File: config.mk
export PLATFORM = ihp-sg13g2
export DESIGN_NAME = i2c_xfer_seq
export DESIGN_NICKNAME = d
export VERILOG_FILES = /design/src/rtl/i2c_xfer_seq.sv
export SDC_FILE = /design/constraint.sdc
export NUM_CORES = 1
export LEC_CHECK = 0
export BUFFER_PORTS_ARGS = -buffer_cell sg13g2_buf_2
export CORE_ASPECT_RATIO = 1.75
export CORE_MARGIN = 25
export CORE_UTILIZATION = 55
export DETAILED_ROUTE_END_ITERATION = 6
export GPL_TIMING_DRIVEN = 0
export PLACE_DENSITY = 0.79
export SYNTH_ARGS = -nofsm -noshare
export SYNTH_HDL_FRONTEND = slang
export SYNTH_SLANG_ARGS = --single-unit
File: constraint.sdc
create_clock -name clock -period 2.95 [get_ports clock]
set_clock_uncertainty 0.1 [all_clocks]
set_input_delay 0.1475 -clock clock [delete_from_list [all_inputs] [get_ports clock]]
set_output_delay 0.1475 -clock clock [all_outputs]
set_load 0.005 [all_outputs]
File: src/rtl/i2c_xfer_seq.sv
`timescale 1ns/1ps
// Byte-level I2C command sequencer in front of the M24C16 bit engine: decodes one
// command, steps the engine with a divided clock, and bounds each command with a timeout.
module i2c_xfer_seq #(
    parameter int DIV     = 2000,
    parameter int TIMEOUT = 400
) (
    input  logic       clock,
    input  logic       reset,
    input  logic [3:0] cmd,
    input  logic       cmd_valid,
    output logic       cmd_ready,
    input  logic [7:0] wdata,
    input  logic [2:0] dev_sel,
    output logic [7:0] rdata,
    output logic       done,
    output logic [1:0] status,
    output logic       eng_clock,
    output logic       eng_nreset,
    output logic [7:0] eng_write_byte,
    output logic       eng_read,
    output logic       eng_do_start,
    output logic       eng_expect_ack,
    output logic       eng_do_stop,
    input  logic       eng_finished,
    input  logic [7:0] eng_read_byte
);

    typedef enum logic [2:0] {IDLE, RUN, DONE, ABORT, ILL} state_t;

    localparam logic [15:0] DIV_RELOAD  = 16'(DIV - 1);
    localparam logic [15:0] EDGE_LIMIT  = 16'(TIMEOUT);

    localparam logic [3:0] CMD_DEVSEL_READ     = 4'd0;
    localparam logic [3:0] CMD_DEVSEL_WRITE    = 4'd1;
    localparam logic [3:0] CMD_SETADDR         = 4'd2;
    localparam logic [3:0] CMD_DATA_READ       = 4'd3;
    localparam logic [3:0] CMD_DATA_READ_STOP  = 4'd4;
    localparam logic [3:0] CMD_DATA_WRITE      = 4'd5;
    localparam logic [3:0] CMD_DATA_WRITE_STOP = 4'd6;

    state_t      state;
    logic [15:0] div_cnt;
    logic [15:0] edge_cnt;

    assign cmd_ready = (state == IDLE);

    // Completion is only taken while eng_clock is high, and it is tested before the
    // timeout so a finish landing on the last allowed edge still counts as success.
    always_ff @(posedge clock or posedge reset) begin
        if (reset) begin
            state          <= IDLE;
            done           <= 1'b0;
            status         <= 2'd0;
            rdata          <= 8'h00;
            eng_clock      <= 1'b0;
            eng_nreset     <= 1'b0;
            eng_write_byte <= 8'h00;
            eng_read       <= 1'b0;
            eng_do_start   <= 1'b0;
            eng_expect_ack <= 1'b0;
            eng_do_stop    <= 1'b0;
            div_cnt        <= 16'd0;
            edge_cnt       <= 16'd0;
        end else begin
            done <= 1'b0;
            case (state)
                IDLE: begin
                    if (cmd_valid) begin
                        if (cmd <= CMD_DATA_WRITE_STOP) begin
                            case (cmd)
                                CMD_DEVSEL_READ, CMD_DEVSEL_WRITE: begin
                                    eng_write_byte <= {4'b1010, dev_sel, (cmd == CMD_DEVSEL_READ)};
                                    eng_do_start   <= 1'b1;
                                    eng_expect_ack <= 1'b1;
                                    eng_do_stop    <= 1'b0;
                                    eng_read       <= 1'b0;
                                end
                                CMD_DATA_READ, CMD_DATA_READ_STOP: begin
                                    eng_write_byte <= 8'h00;
                                    eng_do_start   <= 1'b0;
                                    eng_expect_ack <= (cmd == CMD_DATA_READ);
                                    eng_do_stop    <= (cmd == CMD_DATA_READ_STOP);
                                    eng_read       <= 1'b1;
                                end
                                default: begin
                                    eng_write_byte <= wdata;
                                    eng_do_start   <= 1'b0;
                                    eng_expect_ack <= 1'b1;
                                    eng_do_stop    <= (cmd == CMD_DATA_WRITE_STOP);
                                    eng_read       <= 1'b0;
                                end
                            endcase
                            eng_clock  <= 1'b0;
                            eng_nreset <= 1'b1;
                            div_cnt    <= DIV_RELOAD;
                            edge_cnt   <= 16'd0;
                            state      <= RUN;
                        end else begin
                            state <= ILL;
                        end
                    end
                end
                RUN: begin
                    if (div_cnt == 16'd0) begin
                        if (eng_finished && eng_clock) begin
                            state <= DONE;
                        end else if (edge_cnt == EDGE_LIMIT) begin
                            state <= ABORT;
                        end else begin
                            eng_clock <= ~eng_clock;
                            edge_cnt  <= edge_cnt + 16'd1;
                            div_cnt   <= DIV_RELOAD;
                        end
                    end else begin
                        div_cnt <= div_cnt - 16'd1;
                    end
                end
                DONE: begin
                    if (eng_read) begin
                        rdata <= eng_read_byte;
                    end
                    status <= 2'd0;
                    done   <= 1'b1;
                    state  <= IDLE;
                end
                // Holding the engine in reset keeps a stuck transfer from resuming.
                ABORT: begin
                    eng_nreset <= 1'b0;
                    eng_clock  <= 1'b0;
                    status     <= 2'd1;
                    done       <= 1'b1;
                    state      <= IDLE;
                end
                ILL: begin
                    status <= 2'd2;
                    done   <= 1'b1;
                    state  <= IDLE;
                end
                default: state <= IDLE;
            endcase
        end
    end

endmodule

# == After elaboration in Yosys (flattened, before gate mapping) ==
# Index checks and enable logic that the tools add are counted.
# totals
regBits,60
inputBits,27
out_inout_bits,26
wordCells,86
# op_classes
add_sub_neg,2
order_cmp,1
eq_ne,17
n_mux,34
bitwise,1
n_reduce_logical,18
# op_table
op,n
$mux 16,10
$pmux 16 s2,2
$add 16x1->16 const B,1
$eq 16x9->1 const B,1
$logic_not 16->1,1
$pmux 8 s2,1
$sub 16x1->16 const B,1
$mux 3,5
$reduce_and 6->1,2
$mux 1,11
$ne 3x3->1 const B,3
$reduce_and 3->1,3
$eq 4x3->1 const B,2
$ne 2x2->1 const B,4
$eq 3x2->1 const B,2
$pmux 2 s3,1
$pmux 3 s2,1
$reduce_bool 3->1,2
$reduce_and 5->1,1
$eq 4x1->1 const B,1
$eq 4x2->1 const B,1
$le 4x3->1 const B,1
$logic_not 4->1,1
$pmux 1 s2,2
other kinds (11),13

# == Longest topological paths before layout ==
# Gate-level depths: netlist of run 1.
# depth
depth_word,5
depth_mapped,8
mapped_depth_nobuf,6

# == Worst setup path after synthesis of run 1 ==
# Ideal clock, no wire load.
# synth_timing
kind,reg2reg
startpoint,reg div_cnt[0]
endpoint,reg edge_cnt[14]
setup_time_ns,0.117
t_arrival_ns,1.325
required_time_ns,2.733
slack_ns,1.408
path_stages_with_launch,8
path_cell_list,dfrbpq_1 -> buf_8 -> nor4_2 -> nand4_1 -> nor4_2 -> nand2_2 -> nor3_1 -> a21o_1
# synth_via
elab_chain_len,3
# synth_lines
item,line,text
"start, declared",43,logic [15:0] div_cnt;
"start signal, assigned",116,div_cnt <= div_cnt - 16'd1;
$logic_not 16->1,105,if (div_cnt == 16'd0) begin
$ne 2x2->1 (no line),--,
$reduce_and 6->1 (no line),--,
"end signal, assigned",112,edge_cnt <= edge_cnt + 16'd1;
"end, declared",44,logic [15:0] edge_cnt;
# No other way between the ends.
# A chain may end at the register's enable or synchronous reset.

# == Final worst setup path of run 1 ==
# Ends and elaborated chain as after synthesis.

==> metrics.cfg, run 1 <==
[outcome]
status = complete, but fails checks
violations = max-fanout violations

[sta]
min_period_ns = 2.06
tightestPinTransition_ns = 0.685
rsz0062_at_grt = no
maxSlewViolCount = 0
fanout_violations = 1
slew_headroom_pct = 72.7
finalSetupViolCount = 0
timing.setup.tns_ns = 0
finalHoldViolations = 0
min_period_over_period_pct = 70.0
fmax_mhz = 484

[yosys]
synth_nets = 384
synthFlopType = dfrbpq_1
syn_inst = 357
syn_area_um2 = 5720
ys_seq_area_share_pct = 51.3
ys_types = 28
synth.avg_cell_area_um2 = 16.0
ys_seq_elements = 60
synthesis.yosys.warnings = 1

[worst_setup_path]
critPathSlowestCell = nor4_2
endpoint_kind = flop
worstPathMaxFanout = 8
r2r_start = div_cnt[0]
slowest_delay_ns = 0.47
cp-startpoint = div_cnt[0]
crit_required_ns = 3.07
crit_top_cell = nor4_2
crit_family = simple AND/OR/NAND/NOR gates
cp_cell_sequence = buf_8, buf_1, nor4_2, nand4_1, nor4_2, nand2_2, nor3_1, a21o_1
critPathArrivalTime_ns = 2.18
worstSetupStartpointType = flop
crit_type = reg -> reg
crit_buf_inv = 2

[global_routing]
grt_max_degree = 17
grt_pass1_wl_um = 20500
antenna_found_initial = 0
gr-total-overflow = 0
first_global_vias = 2980
grt.total_usage_pct = 8.00

[cells_and_area]
fill_cells = 467
final_util_pct = 71.3
layout.nets = 505
drive_gt1_share_pct = 15.6
antenna_cells = 0
fin_area_um2 = 7200
area_delta_synth_final_pct = 25.8

[pwr]
powerDensity_nw_per_um2 = 348
vdd_drop_max_mv = 2.66
power.leakage_nw = 232
p_total_mw = 2.50

[run]
cap_violations = 0

[cts]
cts.sink_count = 60
clk_pin_slew_ns = 0.03
clock_path_buffers = 2
htree_levels = 4
clk_latency_ns = 0.33
cts_inserted_buffers = 17
root_buffer = buf_4
cts_tree = built
cts_setup_buffers = 0

[route]
drt.antenna.violating_nets = 0
drtPass1Iterations = 4
totalWireLength_um = 13000
vias_per_cell = 6.64
wl_metal3_um = 4480
wl_metal4_um = 976
vias = 3185
wl_metal2_um = 7550
drtIter0Drc = 304
post_drt_wl_per_cell_um = 27.1
route.detailed.drc = 0

[floorplanning]
dieArea_um2 = 23500
taps = 0
fp-row-count = 35
ioPinCount = 53
core-area_um2 = 10100
die_x_um = 127
dieHeight_um = 185
start_util_pct = 56.7

[worst_hold_path]
hp-class = in -> reg
hold_start = cmd[2]

[placement]
place_congestion = 0.494
placed_cell_area_um2 = 6380
place_hpwl_um = 9430
portBuffers = 52

stage by stage:
stage / std cells / hold slack (ns) / setup slack, ns
6_report: 480 / 0.0356 / 0.886
4_1_cts: 480 / 0.0191 / 0.919
3_3_place_gp: 409 / 0.177 / 1.00
5_1_grt: 480 / 0.0329 / 0.714
2_1_floorplan: 357 / 0.130 / 1.41
3_5_place_dp: 434 / 0.184 / 0.934
state kept, by name, indices dropped and copies added (netlist names):
register	flops
status	2
eng_read	1
done	1
div_cnt	16
eng_nreset	1
state	3
edge_cnt	16
eng_write_byte	8
eng_expect_ack	1
eng_clock	1
eng_do_start	1
eng_do_stop	1
rdata	8
cell families after synthesis:
kind of cell | count (synthesis) | share of synthesized area [%]
flip-flops | 60 | 51.3
multiplexers | 11 | 3.49
AND/OR/NAND/NOR | 176 | 28.2
AO/OA/AOI/OAI | 70 | 12.3
buffers and inverters | 40 | 4.60
synthesized netlist by cell type (5+ instances only):
| cell | instances | share of area, % |
|---|---|---|
| a21o_1 | 7 | 1.6 |
| a21oi_1 | 21 | 3.3 |
| a221oi_1 | 6 | 1.5 |
| a22oi_1 | 7 | 1.3 |
| and2_1 | 7 | 1.1 |
| buf_1 | 15 | 1.9 |
| dfrbpq_1 | 60 | 51 |
| inv_1 | 24 | 2.3 |
| mux2_1 | 11 | 3.5 |
| nand2_1 | 40 | 5.1 |
| nand2b_1 | 10 | 1.6 |
| nand3_1 | 24 | 3.8 |
| nand4_1 | 6 | 1.1 |
| nor2_1 | 25 | 3.2 |
| nor2b_1 | 5 | 0.79 |
| nor3_1 | 25 | 4.0 |
| nor4_1 | 15 | 2.9 |
| o21ai_1 | 29 | 4.6 |
path summary, 6_finish.rpt:
| path | to | slack (ns) | cells past startpoint |
|---|---|---|---|
| max in group asynchronous | rdata[0] | 2.35 | 4 |
| min in group asynchronous | div_cnt[9] | 0.22 | 4 |
| hold / removal | state[2] | 0.04 | 4 |
| setup / recovery | edge_cnt[14] | 0.89 | 8 |
| hold reg to reg | eng_expect_ack | 0.20 | 2 |
| setup reg to reg | edge_cnt[14] | 0.89 | 8 |
cell usage in the layout (no fill, tap or decap), types with 4 or more instances in the layout:
master         count
nand3_1           24
a21oi_1           21
o21ai_1           29
dlygate4sd3_1     25
nand2b_1          10
nor2_1            25
nand2_1           40
mux2_1            11
buf_8             17
buf_2             52
a21o_1             7
nor4_1            15
and4_1             4
nor3_1            25
nand4_1            6
dfrbpq_1          60
nor2b_1            5
buf_1             40
inv_1             28
a221oi_1           6
a22oi_1            7
and2_1             7
power by group:
part | internal [mW] | switching [mW]
clock network | 0.412 | 0.233
registers | 1.28 | 0.0822
logic | 0.229 | 0.261
total | 1.93 | 0.576
final cells by class:
cell class | count | area [µm²] | area share [%]
Inverter | 24 | 131 | 1.81
Clock inverter | 4 | 21.8 | 0.302
Buffer | 16 | 132 | 1.84
Clock buffer | 17 | 392 | 5.44
Multi-Input combinational cell | 257 | 2520 | 35.0
Sequential cell | 60 | 2940 | 40.8
Timing Repair Buffer | 102 | 1060 | 14.7
repair_timing:
item	CTS	global route
hold endpoints to repair	19	0
hold buffers	25	0
resized for setup	0	0
setup endpoints to repair	0	0
worst min-delay path: cells and delay by family:
family        cells  cell delay, ns
buf+inv           1            0.09
simple gates      3            0.21
routing by layer:
layer   part of all wire, %  vias up  track usage, %
Metal5                    0        -               0
Metal4                  7.5        0          0.0796
Metal3                   34      153            9.77
Metal2                   58     1466            23.8
Metal1                    -     1566               -
Note: power is estimated with default switching activity, not from simulation.
==> inputs of run 2 (changes only) <==
--- a/config.mk
+++ b/config.mk
@@ -5,13 +5,14 @@
 export SDC_FILE = /design/constraint.sdc
 export NUM_CORES = 1
 export LEC_CHECK = 0
+export ABC_AREA = 1
 export BUFFER_PORTS_ARGS = -buffer_cell sg13g2_buf_2
 export CORE_ASPECT_RATIO = 1.75
 export CORE_MARGIN = 25
-export CORE_UTILIZATION = 55
+export CORE_UTILIZATION = 51
 export DETAILED_ROUTE_END_ITERATION = 6
 export GPL_TIMING_DRIVEN = 0
-export PLACE_DENSITY = 0.79
+export PLACE_DENSITY = 0.78
 export SYNTH_ARGS = -nofsm -noshare
 export SYNTH_HDL_FRONTEND = slang
 export SYNTH_SLANG_ARGS = --single-unit
==> constraint.sdc (replaced) <==
create_clock -name clock -period 1.8 [get_ports clock]
set_clock_uncertainty 0.1 [all_clocks]
set_input_delay 0.09 -clock clock [delete_from_list [all_inputs] [get_ports clock]]
set_output_delay 0.09 -clock clock [all_outputs]
set_load 0.005 [all_outputs]
==> metrics.cfg, run 2 <==
[yosys]
synth.top_cells.by_count = nand2_1, dfrbpq_1, inv_1, nand3_1, o21ai_1
syn_area_um2 = 5590
ys_seq_elements = 60
synthFlopType = dfrbpq_1
synth.avg_cell_area_um2 = 15.4
synth_area_leaders = dfrbpq_1, nand2_1, nand3_1, inv_1, o21ai_1
yosysMostFrequentCell = nand2_1
synthesis.yosys.warnings = 1
synth_top_area_share_pct = 52.6
ys_seq_area_share_pct = 52.6
post-synth-top-area-cell = dfrbpq_1
synth_nets = 391
syn_inst = 364
ys_types = 28

[route]
vias_per_cell = 5.89
vias = 3191
post_drt_wl_per_cell_um = 24.9
drt.antenna.violating_nets = 0
drtIter0Drc = 268
wl_metal2_um = 8460
wl_metal3_um = 4220
route.detailed.drc = 0
totalWireLength_um = 13500
wl_metal4_um = 799
drtPass1Iterations = 4

[global_routing]
first_global_vias = 2991
grt.total_usage_pct = 7.51
grt_pass1_wl_um = 20200
gr-total-overflow = 0
grt_max_degree = 17
antenna_found_initial = 0

[sta]
fmax_mhz = 489
maxSlewViolCount = 0
min_period_ns = 2.05
min_period_over_period_pct = 114
worst_slack_ns = -0.247
slew_headroom_pct = 89.2
tightestPinTransition_ns = 0.271
finalSetupViolCount = 35
rsz0062_at_grt = yes
fanout_violations = 1
finalHoldViolations = 0

[placement]
portBuffers = 52
dp_slack_ns = -0.582
place_hpwl_um = 8450
place_congestion = 0.505
placed_cell_area_um2 = 6200

[cts]
clk_latency_ns = 0.33
clock_path_buffers = 2
cts_tree = built
clk_pin_slew_ns = 0.03
htree_levels = 4
cts_inserted_buffers = 17
root_buffer = buf_4
cts.sink_count = 60

[run]
cap_violations = 0

[cells_and_area]
fill_cells = 429
layout_commonest_cell = buf_1
fin_area_um2 = 7830
antenna_cells = 0
area_delta_synth_final_pct = 40.0
layout_common_cells = buf_1, dfrbpq_1, inv_1, buf_2, nand2_1
drive_gt1_share_pct = 24.5
layout.nets = 567
reg_top3 = div_cnt (16), edge_cnt (16)

[worst_setup_path]
endpoint_kind = flop
crit_type = reg -> reg
critPathArrivalTime_ns = 2.15
worstSetupStartpointType = flop
timing.rr.end = div_cnt[5]
crit_required_ns = 1.90
worstPathMaxFanout = 2
r2r_start = div_cnt[0]
reg2reg_depth = 22
reg2reg_slack_ns = -0.25

[pwr]
power.leakage_nw = 251
vdd_drop_max_mv = 5.38
p_total_mw = 4.26
powerDensity_nw_per_um2 = 544

[worst_hold_path]
hp-class = in -> async

[floorplanning]
dieArea_um2 = 24300
fp-row-count = 36
start_util_pct = 52.5
die_x_um = 129
ioPinCount = 53
dieHeight_um = 189
core-area_um2 = 10600
taps = 0

[outcome]
status = complete, but fails checks
violations = max-fanout violations, negative setup slack

-- run 2: cells by family (layout without fill, tap and decap cells) --
kind of cell              after synthesis  after routing  synth area share, %
buffers and inverters                  65            243                 8.31
xor gates and xnor gates                2              2                0.519
AOI/OAI and AO/OA                      57             57                 9.54
DFF                                    60             60                 52.6
muxes                                   9              9                 2.92
and+or+nand+nor                       171            171                 26.2
-- run 2: routing by layer --
layer | share of wire [%] | global-route usage, % | up-vias
Metal3 | 31 | 8.80 | 136
Metal4 | 5.9 | 0.0929 | 0
Metal2 | 63 | 22.5 | 1464
Metal5 | 0 | 0 | -
Metal1 | - | - | 1591
-- run 2: final cells by class --
type	count	area (µm²)	share of cell area [%]
buffer	10	147	1.88
clock buffer	17	392	5.01
clock inverter	4	21.8	0.278
inverter	54	299	3.82
multi-input combinational	239	2300	29.3
sequential	60	2940	37.6
timing repair buffer	158	1730	22.1
-- run 2: worst max-delay path by stage --
stage,from,slack [ns],end,cells past startpoint
floorplan,div_cnt[0],0.01,div_cnt[0],14
global placement,div_cnt[0],-0.27,edge_cnt[5],13
detailed placement,div_cnt[0],-0.58,edge_cnt[5],15
CTS,div_cnt[2],-0.11,edge_cnt[5],15
global route,div_cnt[0],-0.43,div_cnt[5],22
finish,div_cnt[0],-0.25,div_cnt[5],22
-- run 2: stage by stage --
stage               hold WS (ns)  utilization (%)  cells  TNS, ns
floorplan                  0.100                -    364        0
global placement           0.166             57.0    416   -14.04
detailed placement         0.168             58.2    435   -14.30
CTS                       0.0202             71.0    521    -2.13
global route              0.0346             73.5    542    -9.83
finish                    0.0336             73.5    542    -5.19
-- run 2: power by group --
part           total (mW)  switching (mW)  internal (mW)
clock                1.06           0.386          0.674
sequential           2.38           0.140           2.24
combinational       0.821           0.398          0.424
total                4.26           0.923           3.34
-- run 2: critical path, stage by stage, from the launching register on --
cell	delay, ns
dfrbpq_2	0.19
nor3_2	0.11
nand3_1	0.12
buf_2	0.11
nor2_2	0.06
buf_1	0.09
buf_1	0.07
buf_1	0.07
buf_1	0.07
buf_1	0.07
buf_1	0.06
buf_1	0.07
buf_1	0.07
buf_1	0.07
buf_1	0.06
buf_1	0.06
buf_1	0.07
buf_1	0.06
buf_1	0.06
buf_1	0.07
inv_1	0.04
a21oi_1	0.09
nand2b_1	0.09
-- run 2: what timing repair did --
item,CTS,global route
hold buffers,25,0
setup buffers,48,39
resized for setup,42,25
pin swaps,26,12
endpoints found under the setup margin,36,39
endpoints found under the hold margin,20,0
==> inputs of run 3 (changes only) <==
--- a/config.mk
+++ b/config.mk
@@ -13,6 +13,7 @@
 export DETAILED_ROUTE_END_ITERATION = 6
 export GPL_TIMING_DRIVEN = 0
 export PLACE_DENSITY = 0.78
+export SETUP_SLACK_MARGIN = 0.4
 export SYNTH_ARGS = -nofsm -noshare
 export SYNTH_HDL_FRONTEND = slang
 export SYNTH_SLANG_ARGS = --single-unit
==> metrics.cfg, run 3 (synthesis results as in run 2) <==
[sta]
fmax_mhz = 452
min_period_ns = 2.21
slew_headroom_pct = 89.9
finalHoldViolations = 0
fanout_violations = 1
maxSlewViolCount = 0
worst_slack_ns = -0.414
tightestPinTransition_ns = 0.254
min_period_over_period_pct = 123
rsz0062_at_grt = yes
finalSetupViolCount = 36

[cts]
clock_path_buffers = 2
root_buffer = buf_4
clk_pin_slew_ns = 0.03
clk_latency_ns = 0.33
cts_inserted_buffers = 17
cts.sink_count = 60
cts_tree = built
htree_levels = 4

[worst_setup_path]
worstSetupStartpointType = flop
critPathArrivalTime_ns = 2.33
endpoint_kind = flop
reg2reg_depth = 25
crit_type = reg -> reg
crit_required_ns = 1.91
worstPathMaxFanout = 2

[cells_and_area]
layout.nets = 580
area_delta_synth_final_pct = 46.9
layout_common_cells = buf_2, buf_1, dfrbpq_1
layout_commonest_cell = buf_2
final_cells = 555
fill_cells = 378
multi_input_area_um2 = 2310
reg_top3 = div_cnt (16), edge_cnt (16)
drive_gt1_share_pct = 29.5
antenna_cells = 0
seqCellArea_um2 = 2940
final_util_pct = 77.1

[route]
totalWireLength_um = 15300
post_drt_wl_per_cell_um = 27.5
drtIter0Drc = 245
vias = 3410
route.detailed.drc = 0
drt.antenna.violating_nets = 0
vias_per_cell = 6.14
drtPass1Iterations = 4

[worst_hold_path]
hp-class = in -> reg
hold_path_depth = 5

[placement]
dp_cells = 435
place_congestion = 0.461
place_hpwl_um = 8680
portBuffers = 52

[pwr]
power.leakage_nw = 243
powerDensity_nw_per_um2 = 518
power_frac_seq_pct = 56.1
switchingPower_mw = 0.939
intPower_mw = 3.32
switching_share_pct = 22.1
pwr-share-comb_pct = 18.8
vdd_drop_max_mv = 5.42
clock_power_share_pct = 25.1

[run]
cap_violations = 0

[floorplanning]
start_util_pct = 52.5
taps = 0
dieHeight_um = 189
die_x_um = 129
core-area_um2 = 10600
fp-row-count = 36
dieArea_um2 = 24300
ioPinCount = 53

[global_routing]
gr-total-overflow = 0
antenna_found_initial = 0
grt_pass1_wl_um = 21400
first_global_vias = 3132
grt.total_usage_pct = 8.02
grt_max_degree = 17

[outcome]
status = complete, but fails checks
violations = max-fanout violations, negative setup slack

[run 3: cell types whose count changed in the layout (fill, tap and decap cells not counted), sizes merged]
cell / delta
buf: +14
dlygate4sd3: -1
[run 3: power groups by stage]
stage	clock, mW	combinational (mW)	sequential, mW
final	1.07	0.802	2.38
after global routing	1.14	0.890	2.41
after CTS	1.07	0.714	2.37
after detailed placement	0	0.596	2.39
after global placement	0	0.569	2.38
after floorplan	0	0.363	2.37
[run 3: metrics by stage]
step	hold WS (ns)	power, mW	TNS [ns]	setup WS (ns)	cell area, µm²
floorplan	0.100	2.73	0	0.0113	5600
global placement	0.168	2.95	-9.93	-0.344	6070
detailed placement	0.166	2.98	-17.58	-0.673	6210
CTS	0.00694	4.16	-4.13	-0.179	7840
global route	0.00880	4.43	-17.50	-0.551	8210
finish	0.0259	4.25	-11.29	-0.414	8210
[run 3: cell type report]
class | instances | share of cell area [%]
buffer | 11 | 2.98
clock buffer | 17 | 4.77
clock inverter | 4 | 0.265
inverter | 54 | 4.00
multi-input combinational | 239 | 28.1
sequential | 60 | 35.9
timing repair buffer | 170 | 24.0
[run 3: worst max-delay path, cell delays in order, from the launching register on]
cell and delay (ns):
dfrbpq_2 0.19, nor3_2 0.11, nand3_1 0.13, nor2_2 0.08, buf_1 0.08, buf_2 0.08
buf_2 0.08, buf_2 0.08, buf_2 0.07, buf_2 0.07, buf_2 0.07, buf_2 0.06
buf_2 0.07, buf_1 0.06, buf_2 0.07, buf_2 0.07, buf_2 0.07, buf_1 0.07
buf_1 0.06, buf_1 0.06, buf_1 0.07, buf_1 0.07, buf_2 0.08, inv_4 0.03
a21oi_2 0.06, nand2b_1 0.07
[run 3: per-layer routing]
layer / vias to the layer above / GRT usage, % / wire length, µm
Metal5: - / 0 / 12
Metal4: 6 / 1.12 / 1600
Metal3: 215 / 8.76 / 4570
Metal2: 1579 / 23.8 / 9070
Metal1: 1610 / - / -
[run 3: worst paths after layout]
check	startpoint	to	slack, ns
max	div_cnt[1]	div_cnt[5]	-0.41
min	cmd[1]	eng_do_start	0.03
max reg2reg	div_cnt[1]	div_cnt[5]	-0.41
min reg2reg	eng_write_byte[3]	eng_write_byte[3]	0.19
max in group asynchronous	reset	div_cnt[0]	1.20
min in group asynchronous	reset	edge_cnt[4]	0.08
[run 3: timing repair]
action / 4_1_cts / 5_1_grt
endpoints found under the hold margin: 19 / 0
gates resized for setup: 57 / 51
setup buffers: 66 / 9
hold buffers: 24 / 0
setup endpoints to repair: 36 / 46
pin swaps: 21 / 20
